[src/rtl/wb_arbiter.sv]
`default_nettype none
// ============================================================================
// Module   : wb_arbiter
// Brief    : Two-master to one-slave Wishbone arbiter. Round-robin grant on
//            ties, grant held for the whole bus cycle, and a slave-ack
//            watchdog that signals an error to the granted master.
// Revision : 1.0 - initial release
// ============================================================================

`ifndef ADDR_WIDTH
`define ADDR_WIDTH 32
`endif
`ifndef DATA_WIDTH
`define DATA_WIDTH 32
`endif

module wb_arbiter #(
    parameter int TIMEOUT_CYCLES = 16
) (
    input  logic                   clk_i,
    input  logic                   rst_i,

    input  logic                   m0_cyc_i,
    input  logic                   m0_stb_i,
    input  logic                   m0_we_i,
    input  logic [`ADDR_WIDTH-1:0] m0_adr_i,
    input  logic [`DATA_WIDTH-1:0] m0_dat_i,
    output logic [`DATA_WIDTH-1:0] m0_dat_o,
    output logic                   m0_ack_o,
    output logic                   m0_err_o,

    input  logic                   m1_cyc_i,
    input  logic                   m1_stb_i,
    input  logic                   m1_we_i,
    input  logic [`ADDR_WIDTH-1:0] m1_adr_i,
    input  logic [`DATA_WIDTH-1:0] m1_dat_i,
    output logic [`DATA_WIDTH-1:0] m1_dat_o,
    output logic                   m1_ack_o,
    output logic                   m1_err_o,

    output logic                   s_cyc_o,
    output logic                   s_stb_o,
    output logic                   s_we_o,
    output logic [`ADDR_WIDTH-1:0] s_adr_o,
    output logic [`DATA_WIDTH-1:0] s_dat_o,
    input  logic [`DATA_WIDTH-1:0] s_dat_i,
    input  logic                   s_ack_i
);

    // Watchdog counter is at least one bit wide so a disabled watchdog
    // still elaborates cleanly.
    localparam int c_WD_W = (TIMEOUT_CYCLES < 1) ? 1 : $clog2(TIMEOUT_CYCLES + 1);
    localparam logic [c_WD_W-1:0] c_WD_LIMIT = c_WD_W'(TIMEOUT_CYCLES);
    localparam logic [c_WD_W-1:0] c_WD_ONE   = c_WD_W'(1);
    localparam bit                c_WD_EN    = (TIMEOUT_CYCLES > 0);

    typedef enum logic [1:0] {
        ST_IDLE  = 2'd0,
        ST_BUSY  = 2'd1,
        ST_ERROR = 2'd2
    } state_t;

    state_t              r_state;
    state_t              w_next_state;
    logic                r_gnt;
    logic                w_next_gnt;
    logic                r_last;
    logic                w_next_last;
    logic [c_WD_W-1:0]   r_wd;
    logic [c_WD_W-1:0]   w_next_wd;
    logic                w_win;

    // Signals of whichever master currently owns the grant.
    logic                   w_g_cyc;
    logic                   w_g_stb;
    logic                   w_g_we;
    logic [`ADDR_WIDTH-1:0] w_g_adr;
    logic [`DATA_WIDTH-1:0] w_g_dat;

    // Select the granted master's request signals.
    always_comb begin
        w_g_cyc = r_gnt ? m1_cyc_i : m0_cyc_i;
        w_g_stb = r_gnt ? m1_stb_i : m0_stb_i;
        w_g_we  = r_gnt ? m1_we_i  : m0_we_i;
        w_g_adr = r_gnt ? m1_adr_i : m0_adr_i;
        w_g_dat = r_gnt ? m1_dat_i : m0_dat_i;
    end

    // State, grant, round-robin history and watchdog registers.
    always_ff @(posedge clk_i) begin
        if (rst_i) begin
            r_state <= ST_IDLE;
            r_gnt   <= 1'b0;
            r_last  <= 1'b1;
            r_wd    <= '0;
        end else begin
            r_state <= w_next_state;
            r_gnt   <= w_next_gnt;
            r_last  <= w_next_last;
            r_wd    <= w_next_wd;
        end
    end

    // Next-state logic: arbitration in IDLE, cycle tracking and watchdog in
    // BUSY, recovery once the errored master withdraws its strobe.
    always_comb begin
        w_next_state = r_state;
        w_next_gnt   = r_gnt;
        w_next_last  = r_last;
        w_next_wd    = r_wd;
        w_win        = 1'b0;

        case (r_state)
            ST_IDLE: begin
                w_next_wd = '0;
                if (m0_cyc_i && m1_cyc_i) begin
                    w_win = ~r_last;
                end else begin
                    w_win = m1_cyc_i;
                end
                if (m0_cyc_i || m1_cyc_i) begin
                    w_next_state = ST_BUSY;
                    w_next_gnt   = w_win;
                    w_next_last  = w_win;
                end
            end

            ST_BUSY: begin
                if (!w_g_cyc) begin
                    w_next_state = ST_IDLE;
                    w_next_wd    = '0;
                end else if (w_g_stb && !s_ack_i) begin
                    // A stalled cycle; the one that would bring the count to
                    // the limit raises the error instead of counting on.
                    if (c_WD_EN && (r_wd == (c_WD_LIMIT - c_WD_ONE))) begin
                        w_next_state = ST_ERROR;
                        w_next_wd    = c_WD_LIMIT;
                    end else if (c_WD_EN && (r_wd != c_WD_LIMIT)) begin
                        w_next_wd = r_wd + c_WD_ONE;
                    end
                end else begin
                    w_next_wd = '0;
                end
            end

            ST_ERROR: begin
                if (!w_g_cyc) begin
                    w_next_state = ST_IDLE;
                    w_next_wd    = '0;
                end else if (!w_g_stb) begin
                    w_next_state = ST_BUSY;
                    w_next_wd    = '0;
                end
            end

            default: begin
                w_next_state = ST_IDLE;
                w_next_wd    = '0;
            end
        endcase
    end

    // Slave-side outputs mirror the granted master only while BUSY.
    always_comb begin
        s_cyc_o = 1'b0;
        s_stb_o = 1'b0;
        s_we_o  = 1'b0;
        s_adr_o = '0;
        s_dat_o = '0;
        if (r_state == ST_BUSY) begin
            s_cyc_o = w_g_cyc;
            s_stb_o = w_g_stb;
            s_we_o  = w_g_we;
            s_adr_o = w_g_adr;
            s_dat_o = w_g_dat;
        end
    end

    // Read data is broadcast; the per-master ack qualifies it.
    assign m0_dat_o = s_dat_i;
    assign m1_dat_o = s_dat_i;

    assign m0_ack_o = s_ack_i && (r_state == ST_BUSY) && !r_gnt && m0_stb_i;
    assign m1_ack_o = s_ack_i && (r_state == ST_BUSY) &&  r_gnt && m1_stb_i;

    assign m0_err_o = c_WD_EN && (r_state == ST_ERROR) && !r_gnt && m0_stb_i;
    assign m1_err_o = c_WD_EN && (r_state == ST_ERROR) &&  r_gnt && m1_stb_i;

endmodule

`default_nettype wire

[config.mk]
export PLATFORM = ihp-sg13g2
export DESIGN_NAME = wb_arbiter
export DESIGN_NICKNAME = d
export VERILOG_FILES = /design/src/rtl/wb_arbiter.sv
export SDC_FILE = /design/constraint.sdc
export NUM_CORES = 1
export LEC_CHECK = 0
export BUFFER_PORTS_ARGS = -buffer_cell sg13g2_buf_2
export CAP_MARGIN = 20
export CORE_UTILIZATION = 31
export DETAILED_ROUTE_END_ITERATION = 8
export GPL_TIMING_DRIVEN = 0
export PLACE_DENSITY = 0.91
export SYNTH_ARGS = -nofsm -noshare
export SYNTH_HDL_FRONTEND = slang
export SYNTH_SLANG_ARGS = --single-unit
[constraint.sdc]
create_clock -name clk_i -period 1.1 [get_ports clk_i]
set_clock_uncertainty 0.2 [all_clocks]
set_input_delay 0.055 -clock clk_i [delete_from_list [all_inputs] [get_ports clk_i]]
set_output_delay 0.055 -clock clk_i [all_outputs]
set_load 0.02 [all_outputs]
# Word-level counts from Yosys, hierarchy flattened
# Cells that the tools add are included.
word_totals:
  out_inout_bits: 135
  reg_bits: 9
  wordCells: 58
op_classes:
  mux: 25
  n_eq_ne: 9
  bitwise: 1
  n_reduce_logical: 18
  addsub: 1
op_table:
  columns: ["op", "n"]
  rows:
  - ["two-way mux 32 bit", 4]
  - ["two-way mux 5 bit", 6]
  - ["two-way mux 2 bit", 6]
  - ["logical AND 1 bit", 11]
  - ["!= test 5 bit (second input constant)", 2]
  - ["one-hot mux 5 bit (2 select lines)", 1]
  - ["!= test 3 bit (second input constant)", 3]
  - ["two-way mux 1 bit", 7]
  - ["one-hot mux 2 bit (3 select lines)", 1]
  - ["adder 5 x 1 -> 5 bit (second input constant)", 1]
  - ["== test 5 x 4 -> 1 bit (second input constant)", 1]
  - ["AND reduction 2 bit", 2]
  - ["AND reduction 4 bit", 1]
  - ["== test 2 x 1 -> 1 bit (second input constant)", 1]
  - ["== test 2 bit (second input constant)", 1]
  - ["logical NOT 1 bit", 2]
  - ["logical NOT 2 bit", 1]
  - ["!= test 2 bit (second input constant)", 1]
  - ["logical OR 1 bit", 1]
  - ["NOT 1 bit", 1]

# Depth between registers and ports, before layout
# Gate-level depths: netlist of run 1.
logic_depth:
  ltp_word: 6
  ltp_mapped: 6
  ltp_nobuf: 4

# Worst setup path after synthesis of run 1
# No wires, ideal clock.
synth_timing:
  path_kind: "reg2reg"
  startpoint: "reg r_gnt"
  endpoint: "reg r_state[0]"
  path_stages_with_launch: 6
  setup_time_ns: 0.139
  setup_slack_ns: -0.020
  arrival_time_ns: 0.781
  synth_period_minus_slack_ns: 1.120
  cell_sequence: "dfrbpq_1 -> buf_8 -> mux2_1 -> and2_1 -> a221oi_1 -> nor4_1"
synth_between:
  elab_chain_cells: 4
  word_cells_on_any_way: 10
  cone_classes: "eq/ne: 3; mux: 5; reduce/logical: 2"
synth_lines:
  columns: ["element", "line_no", "rtl"]
  rows:
  - ["from (decl)", "65", "logic r_gnt;"]
  - ["from (signal assigned)", "98", "r_gnt <= w_next_gnt;"]
  - ["two-way mux 1 bit", "83", "w_g_stb = r_gnt ? m1_stb_i : m0_stb_i;"]
  - ["logical AND 1 bit", "132", "end else if (w_g_stb && !s_ack_i) begin"]
  - ["!= test 3 bit (no source line)", null, null]
  - ["AND reduction 4 bit (no source line)", null, null]
  - ["to (signal assigned)", "97", "r_state <= w_next_state;"]
  - ["to (decl)", "63", "state_t r_state;"]
# Several ways; a longest one is shown, not always the timed one.
# A chain may end at the register's enable or synchronous reset.

# Worst setup path after layout of run 1
layout_timing:
  startpoint: "reg r_gnt"
  endpoint: "out s_adr_o[20]"
layout_between:
  elab_chain_cells: 2
layout_lines:
  columns: ["element", "line_no", "rtl"]
  rows:
  - ["two-way mux 32 bit", "85", "w_g_adr = r_gnt ? m1_adr_i : m0_adr_i;"]
  - ["two-way mux 32 bit", "170", "if (r_state == ST_BUSY) begin"]
  - ["to (decl)", "44", "output logic [`ADDR_WIDTH-1:0] s_adr_o,"]
# Every way passes these cells.

==> results of run 1 <==
-- per-layer routing --
layer	track usage [%]	routed length, µm	up-vias	share of wire (%)
Metal5	0.349	158	-	0.62
Metal4	3.41	3490	15	14
Metal1	-	-	1818	-
Metal3	20.3	9280	411	37
Metal2	41.1	12400	2034	49
-- kinds of logic after synthesis --
group | Yosys count | synth area share [%]
AO/OA/AOI/OAI | 74 | 20.6
multiplexers | 2 | 1.06
AND/OR/NAND/NOR | 185 | 44.6
flip-flops | 9 | 12.9
other | 1 | 0.213
buffers and inverters | 94 | 20.6
-- flip-flops by register name, summed over array words and instances (netlist names) --
register	cells
r_state	2
r_wd	5
r_gnt	1
r_last	1
-- per-stage QoR --
| stage | setup TNS (ns) | total power, µW | hold WS (ns) | cell area, µm² |
|---|---|---|---|---|
| floorplan | 0 | 943 | -0.0923 | 3470 |
| global placement | -7.57 | 1390 | 0.0127 | 5930 |
| detailed placement | -34.92 | 1450 | 0.0130 | 6100 |
| CTS | -14.44 | 2160 | -0.00576 | 8280 |
| global route | -20.13 | 2460 | 0.0189 | 8800 |
| finish | -16.13 | 2380 | 0.00980 | 8800 |
-- critical path, delay by kind of cell, from the launching register on --
kind                   cells  cell delay, ns
AOI/OAI and AO/OA          1            0.08
buffers and inverters      8            0.59
DFF                        1            0.20
and+or+nand+nor            1            0.07
-- power breakdown --
group,switching [µW],total [µW],internal [µW]
sequential,5.12,458,453
combinational,813,1730,913
clock,88.5,192,103
-- final cells by class --
cell class	instances	area share (%)
Timing Repair Buffer	328	48.9
Multi-Input combinational cell	261	32.8
Clock buffer	3	0.495
Buffer	86	11.3
Inverter	7	0.577
Tie cell	9	0.742
Clock inverter	1	0.0619
Sequential cell	9	5.11
-- placed cells by master, fill, tap and decap left out, types with 2 or more instances in the layout --
master	instances
sg13g2_a21oi_1	8
sg13g2_a21oi_2	59
sg13g2_a221oi_1	5
sg13g2_and2_2	2
sg13g2_and3_1	4
sg13g2_and4_1	2
sg13g2_buf_1	80
sg13g2_buf_16	18
sg13g2_buf_2	239
sg13g2_buf_4	10
sg13g2_buf_8	67
sg13g2_dfrbpq_1	4
sg13g2_dfrbpq_2	5
sg13g2_dlygate4sd3_1	3
sg13g2_inv_1	7
sg13g2_mux2_1	2
sg13g2_nand2_1	74
sg13g2_nand2_2	66
sg13g2_nand2b_1	2
sg13g2_nand3_1	5
sg13g2_nand3b_1	2
sg13g2_nand4_1	3
sg13g2_nor2b_2	3
sg13g2_nor3_1	3
sg13g2_nor4_1	2
sg13g2_nor4_2	6
sg13g2_or3_1	4
sg13g2_tiehi	9
-- worst max-delay path by stage --
stage / startpoint / to / slack, ns
6_report: r_gnt / s_adr_o[20] / -0.26
5_1_grt: r_gnt / s_adr_o[20] / -0.30
4_1_cts: r_gnt / s_dat_o[14] / -0.23
3_5_place_dp: r_gnt / s_dat_o[6] / -0.60
3_3_place_gp: r_state[1] / s_dat_o[5] / -0.16
2_1_floorplan: r_gnt / r_state[0] / 0.003
-- timing repair --
action,4_1_cts,5_1_grt
hold buffers,3,0
cloned,0,0
resized for setup,262,60
endpoints found under the hold margin,4,0
setup endpoints to repair,79,80
setup buffers,24,7
pin swaps,74,28
==> flow_summary.toml, run 1 <==
[finish]
final_cells = 704
nets = 874
utilization_pct = 82.8
area_growth_pct = 158
insertedDiodeCount = 0
sequential_cell_area_um2 = 450
multiInputGateArea_um2 = 2890
fillers = 374
drive_gt1_share_pct = 68.2

[status]
run_status = "finished, violations left"
violated_checks = "setup timing"

[global_routing]
antenna_found_initial = 0
pin_count_of_the_biggest_net_entering_global_routing = 9
overflow = 0
grt_first_pass_wirelength_um = 32800
number_of_global_route_vias_before_repair = 3886
grt_usage_pct = 15.5

[sta]
relative_max_transition_margin_pct = 93.1
fmax_mhz = 733
layout_setup_ws_ns = -0.264
rsz0062_at_grt = "true"
fin_crit_ns = 1.36
hold_violations = 0
max_slew.worst_pin.slew_ns = 0.173
timing.final.crit_share_pct = 124
maxSlewViolCount = 0
fanout_violations = 0
report.final.setup_viol = 78

[worst_hold_path]
min-delay-start = "rst_i"
hold_end = "r_wd[0]"
min_path_cells = 4
path_class_of_the_lowest_slack_min_delay_path = "primary input to flip-flop"

[die]
area_of_the_placeable_core_um2 = 10600
floorplan.die_area_um2 = 19600
tapcell.inserted = 0
fp.dieH_um = 140
ios = 304
start_util_pct = 32.1
die_w_um = 140
num_rows = 27

[route]
drt-pass1-iter-count = 5
drt_iter0_markers = 556
remaining_drc_errors = 0
route.detailed.wl_per_inst_um = 36.0
totalWireLength_um = 25400
post_drt_via_cell_ratio = 6.08
detail-route-antenna-nets = 0
number_of_vias_after_detailed_routing = 4278

[clocking]
cts_buffers = 3
clkLatencyLatePin_ns = 0.17
cts-root-buf = "sg13g2_buf_4"
ctsLongestPathBuffers = 2
cts_max_level = 1
numClockSinks = 9
cts_tree = "done"
clk_transition_reported_paths_ns = 0.04

[setup_path]
arrival_ns = 1.11
critical_path_cell_by_cell = "buf_8, buf_16, inv_8, buf_16, buf_16, buf_16, buf_16, nand2_2, a21oi_2, buf_2"
setup.worst_path.class = "flip-flop to primary output"
critPathLaunchType = "flip-flop"
worstReg2RegStart = "r_gnt"
endpoint_kind = "primary output"
delay_of_the_slowest_cell_on_the_worst_path_ns = 0.20
crit_fanout = 8
worstReg2RegEnd = "r_state[1]"
r2r_worst_path_depth = 8
reg2reg_slack_ns = -0.23
slowest_stage = "sg13g2_dfrbpq_2"
critical_path_required_ns = 0.84
timing.critical_path.mode_cell = "sg13g2_buf_16"

[job]
cap_viol_max_count = 0

[placement]
dp_hpwl_um = 17200
place.port_buffers = 271
post-place-cells = 668
gp_congestion = 0.613
dp_worst_setup_slack_ns = -0.602

[synthesis]
synthDistinctLibCells = 29
synthDominantAreaCellType = "sg13g2_nand2_1"
yosys.cell_count.top_type = "sg13g2_nand2_1"
synth_seq_area_share_pct = 12.9
ys.warnings.count = 1
yosys-top-cells-count = "140 x sg13g2_nand2_1, 78 x sg13g2_buf_1, 67 x sg13g2_a21oi_1"
synth_top_flop_cell = "sg13g2_dfrbpq_1"
synth_top_area_share_pct = 29.8
ys_top_cells_by_area = "sg13g2_nand2_1 30%, sg13g2_a21oi_1 18%, sg13g2_buf_1 17%, sg13g2_dfrbpq_1 13%, sg13g2_nor4_1 2.2%"
synth_cell_area_um2 = 3410
post_synth_inst_count = 365
synth_area_per_cell_um2 = 9.34
synth.ff_latch_count = 9

[power]
cell_leakage_power_uw = 0.243
vdd.ir_drop.worst_mv = 3.85
power-per-cell-area_nw_per_um2 = 270
Note: power is estimated with default switching activity, not from simulation.
==> run 2, diff against run 1 <==
==> config.mk (replaced) <==
export PLATFORM = ihp-sg13g2
export DESIGN_NAME = wb_arbiter
export DESIGN_NICKNAME = d
export VERILOG_FILES = /design/src/rtl/wb_arbiter.sv
export SDC_FILE = /design/constraint.sdc
export NUM_CORES = 1
export LEC_CHECK = 0
export CAP_MARGIN = 20
export CORE_UTILIZATION = 55
export DETAILED_ROUTE_END_ITERATION = 8
export DONT_BUFFER_PORTS = 1
export GPL_TIMING_DRIVEN = 0
export PLACE_DENSITY = 0.82
export SYNTH_ARGS = -nofsm -noshare
export SYNTH_HDL_FRONTEND = slang
export SYNTH_SLANG_ARGS = --single-unit
==> constraint.sdc (replaced) <==
create_clock -name clk_i -period 1.65 [get_ports clk_i]
set_clock_uncertainty 0.2 [all_clocks]
set_input_delay 0.0825 -clock clk_i [delete_from_list [all_inputs] [get_ports clk_i]]
set_output_delay 0.0825 -clock clk_i [all_outputs]
set_load 0.02 [all_outputs]
==> run 2 against run 1 <==
  * Count of clock-buffer cells in the layout unchanged
  * Register-to-register slack improved by 0.45 ns
  * Power decreased by 62%
  * Largest power group unchanged
  * Die area decreased by 34%
  * The run now ends clean
  * Via count decreased by 38%
  * Combinational power decreased by 72%
  * Routed wire length decreased by 41%
==> flow_summary.toml, run 2 (same netlist as run 1, synthesis figures left out) <==
[power]
internal_power_uw = 509
power-per-cell-area_nw_per_um2 = 221
clock_network_power_share_pct = 13.4
total_switching_power_uw = 394
vdd.ir_drop.worst_mv = 3.62
cell_leakage_power_uw = 0.135
swShare_pct = 43.6
reg_power_share_pct = 33.9
combPwrFrac_pct = 52.6

[placement]
dp_hpwl_um = 12700
gp_congestion = 0.635
place.port_buffers = 0
placement.cell_area_um2 = 3640

[clocking]
cts_buffers = 3
clk_transition_reported_paths_ns = 0.04
cts-root-buf = "sg13g2_buf_4"
cts_max_level = 1
ctsLongestPathBuffers = 2
clkLatencyLatePin_ns = 0.17
numClockSinks = 9
postCtsSetupBuffers = 0
cts_tree = "done"

[sta]
hold_violations = 0
relative_max_transition_margin_pct = 89.4
rsz0062_at_grt = "false"
report.final.setup_viol = 0
max_slew.worst_pin.slew_ns = 0.265
fmax_mhz = 658
timing.final.crit_share_pct = 92.2
fanout_violations = 0
finalHoldWorstSlack_ns = 0.0319
totalNegativeSetupSlack_ns = 0
fin_crit_ns = 1.52
maxSlewViolCount = 0

[finish]
largest_register_ffs = 5
most-common-layout-cells = "137 x sg13g2_nand2_1, 87 x sg13g2_buf_1, 42 x sg13g2_a21oi_2"
drive_gt1_share_pct = 19.4
insertedDiodeCount = 0
regMostFlops = "r_wd"
nets = 577
stdcell_area_um2 = 4090
area_growth_pct = 20.0
mostFrequentLayoutCell = "sg13g2_nand2_1"
reg.largest.list = "r_wd x5, r_state x2"

[setup_path]
slowest_stage = "sg13g2_dfrbpq_1"
worstPathBufferInverterCount = 4
worstReg2RegEnd = "r_gnt"
reg2reg_slack_ns = 0.22
cpLargestDelayFamily = "buffers and inverters"
critical_path_required_ns = 1.37
crit_fanout = 8
critical_path_cell_by_cell = "nand2b_1, buf_1, buf_2, buf_1, buf_2, a21oi_2"
critPathLaunchType = "flip-flop"
endpoint_kind = "primary output"
r2r_worst_path_depth = 7
setup.worst_path.class = "flip-flop to primary output"
worstReg2RegStart = "r_gnt"
arrival_ns = 1.24
delay_of_the_slowest_cell_on_the_worst_path_ns = 0.25

[route]
number_of_vias_after_detailed_routing = 2642
drt_iter0_markers = 204
route.detailed.wl_per_inst_um = 36.9
detail-route-antenna-nets = 0
remaining_drc_errors = 0
totalWireLength_um = 15000
post_drt_via_cell_ratio = 6.49
drt-pass1-iter-count = 4

[die]
fp.dieH_um = 114
die_w_um = 114
ios = 304
tapcell.inserted = 0
area_of_the_placeable_core_um2 = 5910
start_util_pct = 57.6
floorplan.die_area_um2 = 12900
num_rows = 20

[global_routing]
grt_first_pass_wirelength_um = 20600
grt_usage_pct = 14.7
pin_count_of_the_biggest_net_entering_global_routing = 9
number_of_global_route_vias_before_repair = 2500
antenna_found_initial = 0
overflow = 0

[worst_hold_path]
hold_end = "r_wd[1]"
path_class_of_the_lowest_slack_min_delay_path = "primary input to flip-flop"
min_path_cells = 3
min-delay-start = "m1_cyc_i"

[status]
run_status = "completed"

[job]
cap_viol_max_count = 0
run 2: cell count changes in the layout (fill, tap and decap cells not counted), moves of 3 or more:
cell / delta
sg13g2_buf_1: +7
sg13g2_a21oi_2: -17
sg13g2_a21oi_1: +17
sg13g2_buf_8: -66
sg13g2_nor4_1: +5
sg13g2_dfrbpq_2: -4
sg13g2_dfrbpq_1: +4
sg13g2_nand2_2: -63
sg13g2_buf_2: -222
sg13g2_dlygate4sd3_1: +3
sg13g2_nand2_1: +63
sg13g2_buf_16: -18
sg13g2_nor4_2: -5
run 2: tightest hold or removal path: stages:
cell	delay [ns]
sg13g2_nand4_1	0.07
sg13g2_a221oi_1	0.09
sg13g2_or3_1	0.12
run 2: through the flow:
stage | util [%] | cells | total power (µW) | setup slack [ns]
floorplan | - | 373 | 628 | 0.530
global placement | 58.6 | 373 | 692 | 0.374
detailed placement | 61.5 | 397 | 718 | -0.0582
CTS | 68.2 | 407 | 888 | 0.00801
global route | 69.1 | 407 | 951 | 0.0305
finish | 69.1 | 407 | 904 | 0.129
run 2: final cells by class:
type	count	area [µm²]
inverter	7	39.9
fill	314	1830
tie	9	65.3
timing repair buffer	30	332
clock inverter	1	5.44
multi-input combinational	261	2500
clock buffer	3	43.5
sequential	9	443
buffer	87	662
run 2: how the worst max path moves through the flow:
stage / from / to / slack [ns] / cells after the start
after floorplan: r_gnt / r_state[0] / 0.53 / 5
after global placement: r_state[1] / s_adr_o[13] / 0.37 / 4
after detailed placement: r_gnt / s_dat_o[27] / -0.06 / 9
after CTS: r_gnt / s_dat_o[27] / 0.008 / 9
after global routing: r_gnt / s_dat_o[24] / 0.03 / 8
final: r_state[1] / s_dat_o[20] / 0.13 / 6
run 2: power by group through the flow:
stage | registers, µW | logic (µW) | clock network, µW
3_3_place_gp | 309 | 384 | 0
2_1_floorplan | 307 | 321 | 0
6_report | 307 | 476 | 121
3_5_place_dp | 309 | 409 | 0
4_1_cts | 306 | 458 | 124
5_1_grt | 307 | 508 | 135
run 2: repair_timing:
item | in CTS | in global routing
setup endpoints to repair | 50 | 47
gates resized for setup | 52 | 16
hold buffers | 6 | 0
pin swaps | 6 | 11
hold endpoints to repair | 5 | 0
run 2: per-layer routing:
| layer | GRT usage (%) | routed length [µm] | vias to the layer above |
|---|---|---|---|
| Metal1 | - | - | 1223 |
| Metal2 | 37.5 | 7250 | 1274 |
| Metal3 | 22.8 | 6880 | 143 |
| Metal4 | 0.488 | 841 | 2 |
| Metal5 | 0 | 32 | - |
==> run 3, diff against run 2 <==
==> constraint.sdc (replaced) <==
create_clock -name clk_i -period 1.65 [get_ports clk_i]
set_clock_uncertainty 0.2 [all_clocks]
set_input_delay 0.0825 -clock clk_i [delete_from_list [all_inputs] [get_ports clk_i]]
set_output_delay 0.0825 -clock clk_i [all_outputs]
set_load 0.1 [all_outputs]
==> run 3 against run 2 <==
  * Setup slack got worse by 0.076 ns
  * Global-route usage rose by 0.50 points
  * Utilization increased by 8.1 points
  * Via count grew 4.7%
  * Fmax down 4.8%
  * Critical path type unchanged
  * Non-clock buffer count grew 4
  * Clock power is essentially flat
==> flow_summary.toml, run 3 (same netlist as run 1, synthesis figures left out) <==
[sta]
layout_setup_ws_ns = 0.0530
max_slew.worst_pin.slew_ns = 0.474
hold_violations = 0
fmax_mhz = 626
totalNegativeSetupSlack_ns = 0
finalHoldWorstSlack_ns = 0.0328
fin_crit_ns = 1.60
fanout_violations = 0
relative_max_transition_margin_pct = 81.1
timing.final.crit_share_pct = 96.8
report.final.setup_viol = 0
maxSlewViolCount = 0

[route]
remaining_drc_errors = 0
dr_wl_metal3_um = 7220
drt-pass1-iter-count = 5
wl_metal4_um = 1010
route.top_layer_used = "Metal5"
detail-route-antenna-nets = 0
totalWireLength_um = 15800
wl_metal2_um = 7530
number_of_vias_after_detailed_routing = 2766
post_drt_via_cell_ratio = 6.73
drt_iter0_markers = 247
route.detailed.wl_per_inst_um = 38.4

[global_routing]
grt_usage_pct = 15.2
grt_first_pass_wirelength_um = 21200
pin_count_of_the_biggest_net_entering_global_routing = 9
number_of_global_route_vias_before_repair = 2549
overflow = 0
antenna_found_initial = 0

[worst_hold_path]
min_path_cells = 3
hold_end = "r_wd[1]"
path_class_of_the_lowest_slack_min_delay_path = "primary input to flip-flop"
min-delay-start = "m1_cyc_i"

[finish]
drive_gt1_share_pct = 30.9
mostFrequentLayoutCell = "sg13g2_nand2_1"
reg.largest.list = "r_wd x5, r_state x2"
most-common-layout-cells = "124 x sg13g2_nand2_1, 83 x sg13g2_buf_1, 65 x sg13g2_a21oi_2"
area_growth_pct = 34.1
stdcell_area_um2 = 4570
largest_register_ffs = 5
regMostFlops = "r_wd"
nets = 581
insertedDiodeCount = 0

[setup_path]
critical_path_cell_by_cell = "buf_8, buf_8, inv_4, buf_8, buf_8, buf_8, buf_8, nand2_1, a21oi_2"
crit_fanout = 8
critPathLaunchType = "flip-flop"
cpLargestDelayFamily = "buffers and inverters"
worstReg2RegEnd = "r_state[0]"
worstReg2RegStart = "r_gnt"
r2r_worst_path_depth = 6
setup.worst_path.class = "flip-flop to primary output"
delay_of_the_slowest_cell_on_the_worst_path_ns = 0.38
critical_path_required_ns = 1.37
slowest_stage = "sg13g2_a21oi_2"
timing.critical_path.mode_cell = "sg13g2_buf_8"
endpoint_kind = "primary output"
arrival_ns = 1.31
reg2reg_slack_ns = 0.21
worstPathBufferInverterCount = 7

[die]
tapcell.inserted = 0
start_util_pct = 57.6
area_of_the_placeable_core_um2 = 5910
num_rows = 20
die_w_um = 114
floorplan.die_area_um2 = 12900
fp.dieH_um = 114
ios = 304

[clocking]
cts_tree = "done"
clkLatencyLatePin_ns = 0.17
cts_buffers = 3
ctsLongestPathBuffers = 2
numClockSinks = 9
cts_max_level = 1
clk_transition_reported_paths_ns = 0.04
cts-root-buf = "sg13g2_buf_4"

[placement]
gp_congestion = 0.635
dp_hpwl_um = 12700
placement.cell_area_um2 = 3640
place.port_buffers = 0
dp_worst_setup_slack_ns = -0.523

[power]
power-per-cell-area_nw_per_um2 = 342
p_total_uw = 1560
vdd.ir_drop.worst_mv = 3.91
cell_leakage_power_uw = 0.119

[status]
run_status = "completed"

[job]
cap_viol_max_count = 0
run 3: cell types whose count changed in the layout (fill, tap and decap cells not counted), moves of 4 or more:
cell / before / now
sg13g2_a21oi_1: 25 / 2
sg13g2_a21oi_2: 42 / 65
sg13g2_buf_8: 1 / 19
sg13g2_nand2_1: 137 / 124
sg13g2_nand2_2: 3 / 16
sg13g2_buf_2: 17 / 9
sg13g2_buf_1: 87 / 83
run 3: how the worst max path moves through the flow:
| stage | from | endpoint | slack [ns] | cells after the start |
|---|---|---|---|---|
| after floorplan | r_state[1] | s_adr_o[11] | 0.11 | 4 |
| after global placement | r_state[1] | s_adr_o[13] | -0.09 | 4 |
| after detailed placement | r_gnt | s_dat_o[27] | -0.52 | 9 |
| after CTS | r_gnt | s_dat_o[27] | -0.01 | 8 |
| after global routing | r_gnt | s_adr_o[15] | -0.008 | 9 |
| final | r_gnt | s_adr_o[15] | 0.05 | 9 |
run 3: metrics by stage:
stage | util [%] | std cells
floorplan | - | 373
global placement | 58.6 | 373
detailed placement | 61.5 | 397
CTS | 73.6 | 409
global route | 77.3 | 411
finish | 77.3 | 411
run 3: timing repair:
action | 4_1_cts | 5_1_grt
resized for setup | 109 | 34
setup buffers | 2 | 2
pin swaps | 8 | 24
setup endpoints to repair | 70 | 52
endpoints found under the hold margin | 5 | 0
hold buffers | 6 | 0
cloned | 0 | 0
run 3: metal layers:
layer | track usage [%] | vias up
Metal5 | 0 | -
Metal2 | 39.1 | 1333
Metal4 | 0.638 | 4
Metal1 | - | 1236
Metal3 | 23.2 | 193
run 3: worst min-delay path: stages:
cell and delay [ns]:
sg13g2_nand4_1 0.07, sg13g2_a221oi_1 0.09, sg13g2_or3_1 0.12
run 3: cell type report:
type	instances	area [µm²]
fillers	268	1340
multi-input cells	261	2680
repair buffers	34	513
inverters	7	43.5
flip-flops and latches	9	446
clock buffers	3	43.5
tie cells	9	65.3
plain buffers	87	775
clock inverters	1	5.44
run 3: power breakdown:
part / internal [µW] / switching (µW)
Clock: 68.5 / 52.1
Sequential: 302 / 5.32
Combinational: 198 / 938
